`src/rtl/instruction_fetch_if.sv`:
```
`default_nettype none
// ============================================================================
// Module      : instruction_fetch_if
// Description : Bundles the fetch stage's memory-port, decode-handshake and
//               branch-redirect signals. The master modport is the fetch
//               stage; the slave modport is its environment (memory, decode
//               and execute seen together).
// Revision    : 1.0 - initial release
// ============================================================================
interface instruction_fetch_if;
    // Instruction memory port
    logic [31:0] instruction_address;
    logic [31:0] instruction;
    // Instruction register handed to decode
    logic [31:0] ir_out;
    logic [31:0] ir_pc;
    logic        ir_valid;
    logic        ir_ready;
    // Redirect request from execute
    logic        branch_taken;
    logic [31:0] branch_target;

    modport master (
        output instruction_address,
        input  instruction,
        output ir_out,
        output ir_pc,
        output ir_valid,
        input  ir_ready,
        input  branch_taken,
        input  branch_target
    );

    modport slave (
        input  instruction_address,
        output instruction,
        input  ir_out,
        input  ir_pc,
        input  ir_valid,
        output ir_ready,
        output branch_taken,
        output branch_target
    );
endinterface
`default_nettype wire

```
`src/rtl/instruction_fetch.sv`:
```
`default_nettype none
// ============================================================================
// Module      : instruction_fetch
// Description : Fetch stage. Holds the PC, captures one word plus its PC into
//               a 1-deep instruction register offered to decode via
//               valid/ready, and handles branch redirect/flush, halt-opcode
//               detection and sticky invalid-fetch detection.
// Revision    : 1.0 - initial release
// ============================================================================
module instruction_fetch #(
    parameter logic [31:0] TEXT_BASE    = 32'd2097152,
    parameter logic [5:0]  HALT_OPCODE  = 6'b111110,
    parameter logic [31:0] INVALID_WORD = 32'hFFFFFFFF
) (
    input  wire logic           clk,
    input  wire logic           reset,
    input  wire logic           en,
    instruction_fetch_if.master bus,
    output logic                halted,
    output logic                fetch_error
);

    typedef enum logic [1:0] {
        ST_BOOT  = 2'd0,
        ST_RUN   = 2'd1,
        ST_HALT  = 2'd2,
        ST_ERROR = 2'd3
    } state_t;

    state_t      r_state;
    logic [31:0] r_pc;
    logic [31:0] r_ir_out;
    logic [31:0] r_ir_pc;
    logic        r_ir_valid;
    logic        r_fetch_error;

    logic        w_consume;
    logic        w_load;

    // Decode takes the IR this edge; a new word may be loaded when the IR is
    // empty or being drained on the same edge.
    assign w_consume = r_ir_valid & bus.ir_ready;
    assign w_load    = en & (r_state == ST_RUN) & (~r_ir_valid | bus.ir_ready);

    // Memory is addressed straight from the PC register.
    assign bus.instruction_address = r_pc;
    assign bus.ir_out              = r_ir_out;
    assign bus.ir_pc               = r_ir_pc;
    assign bus.ir_valid            = r_ir_valid;
    assign fetch_error             = r_fetch_error;

    // Halted only once the halt word itself has been handed to decode.
    assign halted = (r_state == ST_HALT) & ~r_ir_valid;

    // PC, instruction register and fetch FSM.
    always_ff @(posedge clk or posedge reset) begin
        if (reset) begin
            r_state       <= ST_BOOT;
            r_pc          <= TEXT_BASE;
            r_ir_out      <= 32'd0;
            r_ir_pc       <= 32'd0;
            r_ir_valid    <= 1'b0;
            r_fetch_error <= 1'b0;
        end else begin
            // Consumption drains the IR in every state, even with en low;
            // a load on the same edge overrides this below.
            if (w_consume) begin
                r_ir_valid <= 1'b0;
            end
            if (en) begin
                case (r_state)
                    ST_BOOT: begin
                        // One dead cycle so memory leaves its reset output.
                        r_state <= ST_RUN;
                    end
                    ST_RUN: begin
                        if (bus.branch_taken) begin
                            // Redirect flushes the IR even if not yet consumed.
                            r_ir_valid <= 1'b0;
                            if (bus.branch_target < TEXT_BASE) begin
                                r_fetch_error <= 1'b1;
                                r_state       <= ST_ERROR;
                            end else begin
                                r_pc <= bus.branch_target;
                            end
                        end else if (w_load) begin
                            if (bus.instruction == INVALID_WORD) begin
                                r_fetch_error <= 1'b1;
                                r_state       <= ST_ERROR;
                            end else begin
                                r_ir_out   <= bus.instruction;
                                r_ir_pc    <= r_pc;
                                r_ir_valid <= 1'b1;
                                if (bus.instruction[31:26] == HALT_OPCODE) begin
                                    r_state <= ST_HALT;
                                end else begin
                                    // Wrap to 0 lands outside text and is
                                    // caught as an invalid fetch next time.
                                    r_pc <= r_pc + 32'd1;
                                end
                            end
                        end
                    end
                    default: begin
                        // HALT and ERROR leave only through reset.
                    end
                endcase
            end
        end
    end

endmodule
`default_nettype wire

```
`src/flat_wrapper.sv`:
```
// flat-port wrapper written by rule: the top's interface ports become plain ports
module instruction_fetch_flat 
#(
    parameter logic [31:0] TEXT_BASE    = 32'd2097152,
    parameter logic [5:0]  HALT_OPCODE  = 6'b111110,
    parameter logic [31:0] INVALID_WORD = 32'hFFFFFFFF
)
  (clk, reset, en, halted, fetch_error, bus_instruction_address, bus_instruction, bus_ir_out, bus_ir_pc, bus_ir_valid, bus_ir_ready, bus_branch_taken, bus_branch_target);
  instruction_fetch_if bus_i ();
  input  wire logic clk;
  input  wire logic reset;
  input  wire logic en;
  output logic halted;
  output logic fetch_error;
  output wire logic [$bits(bus_i.instruction_address)-1:0] bus_instruction_address;
  input wire logic [$bits(bus_i.instruction)-1:0] bus_instruction;
  output wire logic [$bits(bus_i.ir_out)-1:0] bus_ir_out;
  output wire logic [$bits(bus_i.ir_pc)-1:0] bus_ir_pc;
  output wire logic [$bits(bus_i.ir_valid)-1:0] bus_ir_valid;
  input wire logic [$bits(bus_i.ir_ready)-1:0] bus_ir_ready;
  input wire logic [$bits(bus_i.branch_taken)-1:0] bus_branch_taken;
  input wire logic [$bits(bus_i.branch_target)-1:0] bus_branch_target;
  assign bus_instruction_address = bus_i.instruction_address;
  assign bus_i.instruction = bus_instruction;
  assign bus_ir_out = bus_i.ir_out;
  assign bus_ir_pc = bus_i.ir_pc;
  assign bus_ir_valid = bus_i.ir_valid;
  assign bus_i.ir_ready = bus_ir_ready;
  assign bus_i.branch_taken = bus_branch_taken;
  assign bus_i.branch_target = bus_branch_target;
  instruction_fetch #(.TEXT_BASE(TEXT_BASE), .HALT_OPCODE(HALT_OPCODE), .INVALID_WORD(INVALID_WORD)) u_core (.clk(clk), .reset(reset), .en(en), .bus(bus_i), .halted(halted), .fetch_error(fetch_error));
endmodule
```
`config.mk`:
```
export PLATFORM = asap7
export DESIGN_NAME = instruction_fetch_flat
export DESIGN_NICKNAME = d
export VERILOG_FILES = /design/src/rtl/instruction_fetch_if.sv /design/src/rtl/instruction_fetch.sv /design/src/flat_wrapper.sv
export SDC_FILE = /design/constraint.sdc
export NUM_CORES = 1
export LEC_CHECK = 0
export BUFFER_PORTS_ARGS = -buffer_cell BUFx2_ASAP7_75t_R
export CORE_UTILIZATION = 29
export CORNER = BC
export DETAILED_ROUTE_END_ITERATION = 7
export PLACE_DENSITY = 0.51
export SYNTH_ARGS = -nofsm -noshare
export SYNTH_HDL_FRONTEND = slang
export SYNTH_SLANG_ARGS = --single-unit
```
`constraint.sdc`:
```
# times in ps, capacitances in fF
create_clock -name clk -period 720 [get_ports clk]
set_input_delay 36 -clock clk [delete_from_list [all_inputs] [get_ports clk]]
set_output_delay 36 -clock clk [all_outputs]
set_load 2 [all_outputs]
```
* Word level (Yosys, flattened, before mapping)
Index checks and enable logic that the tools add are counted.
** Storage, ports and cells
- Register bits after elaboration :: 100
- Input port bits :: 69
- Word-level logic and storage cells :: 56
- Output and inout bits :: 99
** Operators by class
- Bitwise operators :: 8
- Muxes and demuxes :: 21
- Add/subtract/negate cells :: 1
- Eq/ne operators :: 11
- Reduce and logical (&&, ||, !) cells :: 8
- Order comparisons :: 1
** Operators by type and width (count)
- 2-to-1 mux 32 bit :: 5
- adder 32 x 1 -> 32 bit (second input constant) :: 1
- == test 32 bit (second input constant) :: 1
- < comparator 32 x 22 -> 1 bit (second input constant) :: 1
- AND reduction 5 bit :: 3
- 2-to-1 mux 1 bit :: 10
- 2-to-1 mux 2 bit :: 5
- == test 6 bit (second input constant) :: 1
- != test 2 bit (second input constant) :: 3
- AND reduction 6 bit :: 1
- nonzero test 2 bit :: 3
- bitwise AND 1 bit :: 4
- != test 4 bit (second input constant) :: 1
- case mux 2 bit (2 select lines) :: 1
- != test 3 x 2 -> 1 bit (second input constant) :: 1
- != test 3 bit (second input constant) :: 1
- inverter 1 bit :: 3
- == test 2 x 1 -> 1 bit (second input constant) :: 1
- == test 2 bit (second input constant) :: 1
- logical NOT 2 bit :: 1
- != test 2 x 1 -> 1 bit (second input constant) :: 1
- bitwise OR 1 bit :: 1

* Longest topological paths before layout
Gate-level depths: netlist of run 1.
- Depth in word-level cells :: 7
- Mapped depth :: 9
- Depth with buffers taken out :: 6

* Worst setup path before layout of run 1
Ideal clock, no wire load.
- Path type :: register -> register
- From :: register u_core.r_pc[3], in the netlist u_core.bus.instruction_address[3]
- To :: register u_core.r_pc[31], in the netlist u_core.bus.instruction_address[31]
- Arrival :: 231.9 ps
- Clock period less this slack :: 246.5 ps
- Setup slack :: 473.5 ps
- Buffers on the path :: 1
- Cell stages (with the launch flop) :: 8
- Library setup time :: 14.7 ps
- Data required time :: 705.3 ps
- Path through :: DFFASRHQNx1 -> OR5x2 -> OR3x1 -> BUFx6f -> OR4x2 -> OR3x2 -> OAI22x1 -> AO22x2
** Between the ends
- Cells in the longest elaborated chain, start to end :: 5
** Ends and longest elaborated chain
- start, declared :: RTL line instruction_fetch.sv:31 : logic [31:0] r_pc;
- start signal, assigned :: RTL line instruction_fetch.sv:84 : r_pc <= bus.branch_target;
- start signal, assigned :: RTL line instruction_fetch.sv:99 : r_pc <= r_pc + 32'd1;
- adder 32 x 1 -> 32 bit :: RTL line instruction_fetch.sv:99
- 2-to-1 mux 32 bit :: RTL line instruction_fetch.sv:94 : if (bus.instruction[31:26] == HALT_OPCODE) begin
- 2-to-1 mux 32 bit :: RTL line instruction_fetch.sv:87 : if (bus.instruction == INVALID_WORD) begin
- 2-to-1 mux 32 bit :: RTL line instruction_fetch.sv:86 : end else if (w_load) begin
- 2-to-1 mux 32 bit :: RTL line instruction_fetch.sv:77 : if (bus.branch_taken) begin
No other way between the ends. The select of a mux whose other input is x is not followed.
A chain may end at the register's enable or synchronous reset.

* Final worst setup path of run 1
- From :: register u_core.r_state[1]
- To :: register u_core.r_pc[14], in the netlist u_core.bus.instruction_address[14]
** Between the ends
- Cells in the longest elaborated chain, start to end :: 5
** Ends and longest elaborated chain
- start, declared :: RTL line instruction_fetch.sv:30 : state_t r_state;
- start signal, assigned :: RTL line instruction_fetch.sv:58 : r_state <= ST_BOOT;
- start signal, assigned :: RTL line instruction_fetch.sv:74 : r_state <= ST_RUN;
- start signal, assigned :: RTL line instruction_fetch.sv:82 : r_state <= ST_ERROR;
- == test 2 x 1 -> 1 bit (*) :: RTL line instruction_fetch.sv:43, instruction_fetch.sv:71
- bitwise AND 1 bit (2 in series) :: RTL line instruction_fetch.sv:43 : assign w_load = en & (r_state == ST_RUN) & (~r_ir_valid | bus.ir_ready);
- nonzero test 2 bit (no source line)
- AND reduction 6 bit (no source line) (*)
Every way passes the cells marked *; elsewhere a longest branch is shown, timed or not.

==> results of run 1 <==
worst max-delay path, cell delays in order, from the launching register on:
cell and delay [ps]:
DFFASRHQNx1 51, NAND2x1 21, OR3x2 83, OA21x2 40
NOR3x1 77, AO32x1 57, AOI211x1 11
final timing paths:
check	slack [ps]	to
max	343	u_core.bus.instruction_address[14]$_DFFE_PP0P_
min	5	u_core.bus.ir_valid$_DFF_PP0_
max reg2reg	343	u_core.bus.instruction_address[14]$_DFFE_PP0P_
min reg2reg	41	u_core.bus.instruction_address[10]$_DFFE_PP0P_
max in group asynchronous	590	u_core.bus.ir_out[8]$_DFFE_PP0P_
min in group asynchronous	17	u_core.bus.ir_pc[9]$_DFFE_PP0P_
metal layers:
metal,wire length [um],GRT usage [%],part of all wire (%)
M2,856,16.94,41
M3,976,14.11,47
M4,134,2.152,6.5
M5,109,2.719,5.2
M6,0,0,0
M7,0,0,0
flip-flops by register name, indices dropped and copies added (netlist names):
name and count:
u_core.bus.instruction_address 32, u_core.bus.ir_out 32, u_core.bus.ir_pc 32, u_core.r_state 2, u_core.bus.ir_valid 1, u_core.fetch_error 1
kinds of logic (layout without fill, tap and decap cells):
family | Yosys count | in the layout | synth area share (%)
other cells | 1 | 100 | 0.05617
flops | 100 | 100 | 48.68
buf+inv | 150 | 301 | 9.979
compound gates | 171 | 171 | 23.59
simple gates | 150 | 150 | 17.69
synth_stat cells, drive strengths merged (8+ instances only):
master / n / area share (%)
AO21: 38 / 4.3
OAI21: 9 / 1.3
AO32: 8 / 1.2
OA21: 78 / 10
OR3: 81 / 9.1
OR4: 15 / 2.0
INV: 112 / 6.3
DFFASRHQN: 100 / 49
AO22: 19 / 3.2
BUF: 38 / 3.7
NOR2: 14 / 1.6
AOI22: 8 / 1.5
layout make-up:
class	instances	area [um2]
clock buffers	12	1.400
well taps	120	3.499
tie cells	100	4.374
repair buffers	173	12.66
inverters	112	4.928
fillers	1435	166.8
multi-input cells	321	32.24
flip-flops and latches	100	37.91
clock inverters	4	0.3645
stage by stage:
| stage | total power, uW | hold WS, ps | setup WS [ps] |
|---|---|---|---|
| 6_report | 969.1 | 4.709 | 342.5 |
| 5_1_grt | 1007 | 3.068 | 329.6 |
| 4_1_cts | 977.9 | 1.922 | 342.2 |
| 3_5_place_dp | 853.2 | 41.06 | 312.0 |
| 3_3_place_gp | 853.2 | 40.93 | 314.3 |
| 2_1_floorplan | 701.5 | 36.35 | 422.6 |
where the power goes:
part           switching (uW)  total, uW  leakage [uW]  internal, uW
combinational             227        438        0.0303           210
clock                    75.5        127       0.00139          51.4
sequential               59.2        404        0.0120           345
cell usage in the layout, fill, tap and decap left out, types with 4 or more instances in the layout:
cell / count
AO22x1: 18
AOI21x1: 6
NAND2x1: 7
AND4x1: 5
AO21x1: 37
OA21x2: 78
OAI21x1: 9
AOI22x1: 8
NOR2x1: 13
AND2x2: 6
INVx1: 110
BUFx2: 171
TIEHIx1: 100
AO32x1: 8
AND3x1: 7
OR2x2: 7
AND5x1: 4
DFFASRHQNx1: 100
OR4x2: 4
OR4x1: 11
OR3x1: 79
BUFx4: 9
==> reports/results.txt, run 1 <==
Worst-Skew Late Latency: 51 ps
Area after DPL: 95.38 um2
CP Launch Type: flop
R2R depth: 6
peak fanout along the critical path: 68
WHS Path Cells: 3
dpl hpwl: 1439 um
power per cell area: 9953 nW/um2
die area: 338.0 um2
CP arrival: 413 ps
port bufs: 167
Setup TNS: 0 ps
fmax: 2649 MHz
mapped cell area: 77.87 um2
Crit. Startpoint: u_core.r_state[1]$_DFFE_PP0P_
Util after Layout: 36.85%
Num CTS Buffers: 9
Hold Vio Cnt, Final: 0
placed cells: 923
fraction of registers with async set/reset: 100.0%
post-CTS sizing: 0
Max-Cap Viols: 0
Max H-tree Level: 3
unrepaired setup endpoints after global routing: false
Max transition margin: 29.16%
vias per cell: 6.689
worst r2r src: u_core.r_state[1]$_DFFE_PP0P_
CTS clk-pin slew, worst paths: 25 ps
syn avg cell area: 0.1361 um2
maximum VDD drop: 2262 uV
gpl congestion: 0.5294
Initial Utilization: 29.48%
crit path time final: 377.5 ps
critical path required time: 756 ps
Lkg Pwr: 0.04376 uW
final wirelength: 2077 um
total track usage: 7.303%
measured slew at the worst slew-check pin: 226.7 ps
1st-iter DRT viols: 135
Detail Route Antenna Nets: 0
hold_buf cts: 3
share of cells above drive strength 1: 35.64%
HP Class: in2reg
final instance area: 97.37 um2
Synth Flop Type: DFFASRHQNx1
outcome: finished clean
Site Rows: 60
Hold Crit Start: bus_ir_ready
Layout Nets: 886
total inserted antenna cells: 0
vias in the first global route: 5831
final slew viol count: 0
final setup vio count: 0
CTS tree: built
core area: 264.2 um2
Tcrit/Tclk final: 52.43%
sequential element share of the synthesized area: 48.68%
Post-CTS Setup Inserts: 0
CTS root buf: BUFx4
I/O pins: 168
Die Y-Extent: 18.39 um
total grt overflow: 0
Area growth syn-to-layout: 25.03%
Worst Path Class, Setup: reg2reg
clock skew: 4.870 ps
pin count of the biggest net entering global routing: 69
YS warnings: 1
Final Non-Filler Cells: 942
FF+latch count, synth: 100
clk sinks: 100
first-pass GRT wire length: 3146 um
library cells used by synthesis: 32
Cells after Synth: 572
Die Wd: 18.39 um
routed wire length per instance: 2.205 um
CP Capture Type: flop
DRC errors left: 0
via count: 6301
drt pass-1 iters: 3
buffer levels on the longest clock path: 2
(Power assumes the default switching activity.)
==> inputs of run 2 (changes only) <==
--- a/config.mk
+++ b/config.mk
@@ -5,11 +5,12 @@
 export SDC_FILE = /design/constraint.sdc
 export NUM_CORES = 1
 export LEC_CHECK = 0
+export ABC_AREA = 1
 export BUFFER_PORTS_ARGS = -buffer_cell BUFx2_ASAP7_75t_R
 export CORE_UTILIZATION = 29
 export CORNER = BC
 export DETAILED_ROUTE_END_ITERATION = 7
-export PLACE_DENSITY = 0.51
+export PLACE_DENSITY = 0.52
 export SYNTH_ARGS = -nofsm -noshare
 export SYNTH_HDL_FRONTEND = slang
 export SYNTH_SLANG_ARGS = --single-unit
==> constraint.sdc (replaced) <==
# times in ps, capacitances in fF
create_clock -name clk -period 300 [get_ports clk]
set_input_delay 15 -clock clk [delete_from_list [all_inputs] [get_ports clk]]
set_output_delay 15 -clock clk [all_outputs]
set_load 2 [all_outputs]
==> reports/results.txt, run 2 <==
outcome: finished clean
via count: 7417 (+18%)
WL M2: 965 um (+13%)
die area: 393.0 um2 (+16%)
measured slew at the worst slew-check pin: 167.2 ps (-59.49 ps)
power per cell area: 5962 nW/um2 (-40%)
final setup vio count: 0 (unchanged)
routed wire length per instance: 1.879 um (-15%)
CTS tree: built
buffer levels on the longest clock path: 2 (unchanged)
pin count of the biggest net entering global routing: 40 (-42%)
Setup TNS: 0 ps (unchanged)
total grt overflow: 0 (unchanged)
sequential element share of the synthesized area: 41.15% (-7.5 points)
Area after DPL: 111.2 um2 (+17%)
routed wl M4: 213 um (+59%)
total track usage: 7.251% (-0.052 points)
first-pass GRT wire length: 3557 um (+13%)
YS warnings: 1 (unchanged)
Cells after Synth: 738 (+29%)
Util after Layout: 39.07% (+2.2 points)
Hold Vio Cnt, Final: 0 (unchanged)
CP Launch Type: flop
clk sinks: 100 (unchanged)
Max H-tree Level: 3 (unchanged)
drt pass-1 iters: 4 (+1)
M3 routed WL: 1099 um (+13%)
Num CTS Buffers: 9 (unchanged)
top post-synthesis cells by area: DFFASRHQNx1 (41%), NOR2x1 (12%), NAND2x1 (10%)
filler instances: 1662 (+16%)
multi-input logic area: 46.16 um2 (+43%)
Power, Total: 726.3 uW (-25%)
clock skew: 4.272 ps (-0.5973 ps)
register area: 37.91 um2 (unchanged)
Area growth syn-to-layout: 32.24%
gpl congestion: 0.5513 (+4.1%)
Site Rows: 65 (+8.3%)
most frequent cells in the layout: BUFx2 (287), NOR2x1 (127), INVx1 (118)
FF+latch count, synth: 100 (unchanged)
Synth top area share: 41.15% (-7.5 points)
dpl hpwl: 1760 um (+22%)
crit path time final: 259.7 ps (-117.7 ps)
Detail Route Antenna Nets: 0 (unchanged)
fmax: 3850 MHz (+45%)
vias per cell: 5.934 (-11%)
Worst Hold Slack: 3.144 ps (-1.566 ps)
maximum VDD drop: 3012 uV (+33%)
total inserted antenna cells: 0 (unchanged)
Synth Flop Type: DFFASRHQNx1
HP Class: in2reg
top cells by count, synth: NOR2x1 (127), INVx1 (119), NAND2x1 (110), DFFASRHQNx1 (100), AO21x1 (82)
CTS root buf: BUFx4
most common cell after layout, fill and taps aside: BUFx2
DRC errors left: 0 (unchanged)
I/O pins: 168 (unchanged)
mapped cell area: 92.13 um2 (+18%)
CP Capture Type: flop
Die Wd: 19.82 um (+7.8%)
final slew viol count: 0 (unchanged)
syn avg cell area: 0.1248 um2 (-8.3%)
peak fanout along the critical path: 32 (-53%)
Worst Path Class, Setup: reg2reg
unrepaired setup endpoints after global routing: false
Worst-Skew Late Latency: 52 ps (about the same)
most numerous cell in the Yosys netlist: NOR2x1
share of cells above drive strength 1: 33.21% (-2.4 points)
Lkg Pwr: 0.06476 uW (+48%)
CP arrival: 305 ps (-108 ps)
Max-Cap Viols: 0 (unchanged)
1st-iter DRT viols: 148 (+9.6%)
core area: 311.8 um2 (+18%)
Synth area leader: DFFASRHQNx1
vias in the first global route: 6954 (+19%)
final instance area: 121.8 um2 (+25%)
critical path required time: 346 ps (-410 ps)
fraction of registers with async set/reset: 100.0% (unchanged)
library cells used by synthesis: 21 (-34%)
CTS clk-pin slew, worst paths: 24 ps (about the same)
Die Y-Extent: 19.82 um (+7.8%)
Initial Utilization: 29.55% (+0.073 points)
port bufs: 167 (unchanged)
Max transition margin: 47.75% (+19 points)
Tcrit/Tclk final: 86.58% (+34 points)
final wirelength: 2349 um (+13%)
Layout Nets: 1184 (+34%)
[run 2: layer usage]
metal	GRT usage [%]	vias to the layer above	share of wire [%]
M6	0	0	0
M2	16.76	4066	41
M1	-	2918	-
M3	14.29	354	47
M5	1.720	0	3.0
M4	2.642	79	9.1
M7	0	-	0
[run 2: final timing paths]
| kind | cells after the start | from | end | slack, ps |
|---|---|---|---|---|
| min in group asynchronous | 4 | reset | u_core.bus.ir_out[3]$_DFFE_PP0P_ | 7 |
| setup reg to reg | 10 | u_core.r_state[1]$_DFFE_PP0P_ | u_core.bus.instruction_address[19]$_DFFE_PP0P_ | 40 |
| setup / recovery | 10 | u_core.r_state[1]$_DFFE_PP0P_ | u_core.bus.instruction_address[19]$_DFFE_PP0P_ | 40 |
| max in group asynchronous | 5 | reset | u_core.bus.instruction_address[29]$_DFFE_PP0P_ | 203 |
| hold reg to reg | 2 | u_core.fetch_error$_DFFE_PP0P_ | u_core.fetch_error$_DFFE_PP0P_ | 47 |
| hold / removal | 5 | bus_branch_target[30] | u_core.bus.instruction_address[30]$_DFFE_PP0P_ | 3 |
[run 2: report_power, final]
group          switching [uW]  total (uW)  internal [uW]
Combinational            66.9         125           58.3
Clock                     184         324            141
Sequential                  0         277            277
[run 2: cell families after synthesis]
kind of cell / count (synthesis) / synth area share, %
AND/OR/NAND/NOR: 310 / 30.23
AO/OA/AOI/OAI: 155 / 16.92
buffers and inverters: 155 / 8.704
flip-flops: 100 / 41.15
XOR/XNOR: 17 / 2.959
other: 1 / 0.04748
[run 2: through the flow]
stage	instances	setup slack, ps
after global placement	1114	49.63
after global routing	1250	27.79
final	1250	40.26
after CTS	1250	39.79
after detailed placement	1114	43.56
after floorplan	837	23.60
[run 2: final cells by class]
type                            count  share of cell area [%]
Sequential cell                   100                   31.12
Tie cell                          100                   3.590
Timing Repair Buffer              302                   18.39
Multi-Input combinational cell    482                   37.89
Clock buffer                       12                   1.281
Clock inverter                      4                  0.2872
Inverter                          120                   4.332
Tap cell                          130                   3.112
[run 2: timing repair]
action	CTS	global route
gates resized for setup	0	0
hold buffers	120	0
endpoints found under the hold margin	78	0
setup buffers	0	0
[run 2: critical path: stages (launching register included)]
cell and delay (ps):
DFFASRHQNx1 55, NAND2x1 12, NOR2x1 13, OAI21x1 16, INVx2 27, AOI21x1 17, INVx1 12, OAI21x1 22
BUFx6f 31, NAND2x1 20, OAI21x1 10
==> inputs of run 3 (changes only) <==
--- a/config.mk
+++ b/config.mk
@@ -7,6 +7,7 @@
 export LEC_CHECK = 0
 export ABC_AREA = 1
 export BUFFER_PORTS_ARGS = -buffer_cell BUFx2_ASAP7_75t_R
+export CORE_ASPECT_RATIO = 0.6
 export CORE_UTILIZATION = 29
 export CORNER = BC
 export DETAILED_ROUTE_END_ITERATION = 7
==> reports/results.txt, run 3 (same netlist as run 2, synthesis figures left out) <==
most common cell after layout, fill and taps aside: BUFx2
fmax: 3990 MHz (+3.7%)
Die Y-Extent: 15.81 um (-20%)
crit path time final: 250.6 ps (-9.148 ps)
CP delay by family, top: buffers and inverters
Initial Utilization: 29.74% (+0.19 points)
unrepaired setup endpoints after global routing: false
CTS clk-pin slew, worst paths: 16 ps (-8 ps)
clk sinks: 100 (unchanged)
CTS tree: built
Hold Vio Cnt, Final: 0 (unchanged)
WL M2: 1156 um (+20%)
Setup TNS: 0 ps (unchanged)
buffer levels on the longest clock path: 2 (unchanged)
Lkg Pwr: 0.06220 uW (-4.0%)
placed cells: 1081 (-3.0%)
Num CTS Buffers: 9 (unchanged)
power per cell area: 6320 nW/um2 (+6.0%)
DRC errors left: 0 (unchanged)
r2r setup slk: 49 ps (+9 ps)
pin count of the biggest net entering global routing: 51 (+28%)
crit path cell chain: NAND2x1 -> NOR2x1 -> OAI21x1 -> INVx2 -> AOI21x1 -> INVx1 -> OAI21x1 -> BUFx6f -> NAND2x1 -> OAI21x1
Site Rows: 50 (-23%)
most frequent cells in the layout: BUFx2 (231), NOR2x1 (127), INVx1 (118)
CTS root buf: BUFx8
Layout Nets: 1125 (-5.0%)
highest metal used: M5
clock skew: 3.125 ps (-1.148 ps)
HP Class: in2reg
Util after Layout: 37.83% (-1.2 points)
Tcrit/Tclk final: 83.53% (-3.0 points)
Max transition margin: 65.49% (+18 points)
first-pass GRT wire length: 3650 um (+2.6%)
Buf/Inv on CP: 3 (unchanged)
gpl congestion: 0.5595 (+1.5%)
M3 routed WL: 969 um (-12%)
vias per cell: 6.214 (+4.7%)
Max H-tree Level: 3 (unchanged)
CP Capture Type: flop
final wirelength: 2422 um (+3.1%)
Worst Hold Slack: 3.431 ps (+0.2878 ps)
via count: 7215 (-2.7%)
share of cells above drive strength 1: 29.50% (-3.7 points)
Slowest cell on crit path: DFFASRHQNx1
outcome: finished clean
total grt overflow: 0 (unchanged)
core area: 309.8 um2 (-0.63%)
CP arrival: 289 ps (-17 ps)
dpl hpwl: 1834 um (+4.2%)
die area: 395.3 um2 (+0.60%)
measured slew at the worst slew-check pin: 110.4 ps (-56.77 ps)
port bufs: 167 (unchanged)
Critical Path Max Stage Delay: 53 ps (-2 ps)
critical path required time: 338 ps (-8 ps)
1st-iter DRT viols: 115 (-22%)
CP Launch Type: flop
routed wl M4: 174 um (-18%)
Worst Path Class, Setup: reg2reg
final setup vio count: 0 (unchanged)
vias in the first global route: 6749 (-2.9%)
routed wire length per instance: 2.086 um (+11%)
Die Wd: 25.01 um (+26%)
CP most frequent cell: OAI21x1
I/O pins: 168 (unchanged)
drt pass-1 iters: 3 (-1)
Area growth syn-to-layout: 27.22%
Max-Cap Viols: 0 (unchanged)
final slew viol count: 0 (unchanged)
total inserted antenna cells: 0 (unchanged)
total track usage: 7.568% (+0.32 points)
Detail Route Antenna Nets: 0 (unchanged)
Final Non-Filler Cells: 1161 (-7.1%)
maximum VDD drop: 2580 uV (-14%)
Power, Total: 740.8 uW (+2.0%)
Worst-Skew Late Latency: 45 ps (-7 ps)
peak fanout along the critical path: 31 (-3.1%)
[run 3: cell types whose count changed in the layout (fill, tap and decap cells not counted), sizes merged]
cell     change
INV          +2
CKINVDC      +1
BUF         -62
[run 3: tightest hold or removal path, cell delays in order]
cell,delay (ps)
BUFx2,11
BUFx2,13
AND3x1,11
AO21x1,12
[run 3: final cells by class]
cell class | count | area (um2)
multi-input cells | 482 | 46.16
fillers | 1653 | 192.6
well taps | 100 | 2.916
repair buffers | 243 | 18.18
clock inverters | 7 | 0.8165
tie cells | 100 | 4.374
flip-flops and latches | 100 | 37.91
inverters | 120 | 5.278
clock buffers | 9 | 1.575
[run 3: worst paths after layout]
| kind | from | end | depth (start not counted) |
|---|---|---|---|
| max | u_core.r_state[1]$_DFFE_PP0P_ | u_core.bus.instruction_address[7]$_DFFE_PP0P_ | 10 |
| min | bus_instruction[5] | u_core.bus.ir_out[5]$_DFFE_PP0P_ | 4 |
| max reg2reg | u_core.r_state[1]$_DFFE_PP0P_ | u_core.bus.instruction_address[7]$_DFFE_PP0P_ | 10 |
| min reg2reg | u_core.r_state[1]$_DFFE_PP0P_ | u_core.r_state[1]$_DFFE_PP0P_ | 1 |
| max in group asynchronous | reset | u_core.bus.ir_out[26]$_DFFE_PP0P_ | 5 |
| min in group asynchronous | reset | u_core.bus.ir_out[2]$_DFFE_PP0P_ | 4 |
[run 3: power by group]
group | leakage (uW) | internal [uW] | switching, uW
clock network | 0.00182 | 151 | 200
logic | 0.0503 | 46.7 | 63.9
registers | 0.0101 | 278 | 0
[run 3: per-stage QoR]
step	setup slack (ps)	area (um2)
2_1_floorplan	23.60	96.46
3_3_place_gp	66.63	110.2
3_5_place_dp	62.01	110.2
4_1_cts	59.93	117.1
5_1_grt	42.87	117.2
6_report	49.40	117.2
[run 3: what timing repair did]
item | in CTS | in global routing
setup endpoints to repair | 0 | 0
setup buffers | 0 | 0
hold endpoints to repair | 86 | 1
hold buffers | 63 | 1
resized for setup | 0 | 0
[run 3: per-layer routing]
metal	track usage [%]	vias up
M6	0	0
M1	-	2800
M4	2.553	125
M3	12.51	343
M7	0	-
M5	2.604	0
M2	19.79	3947
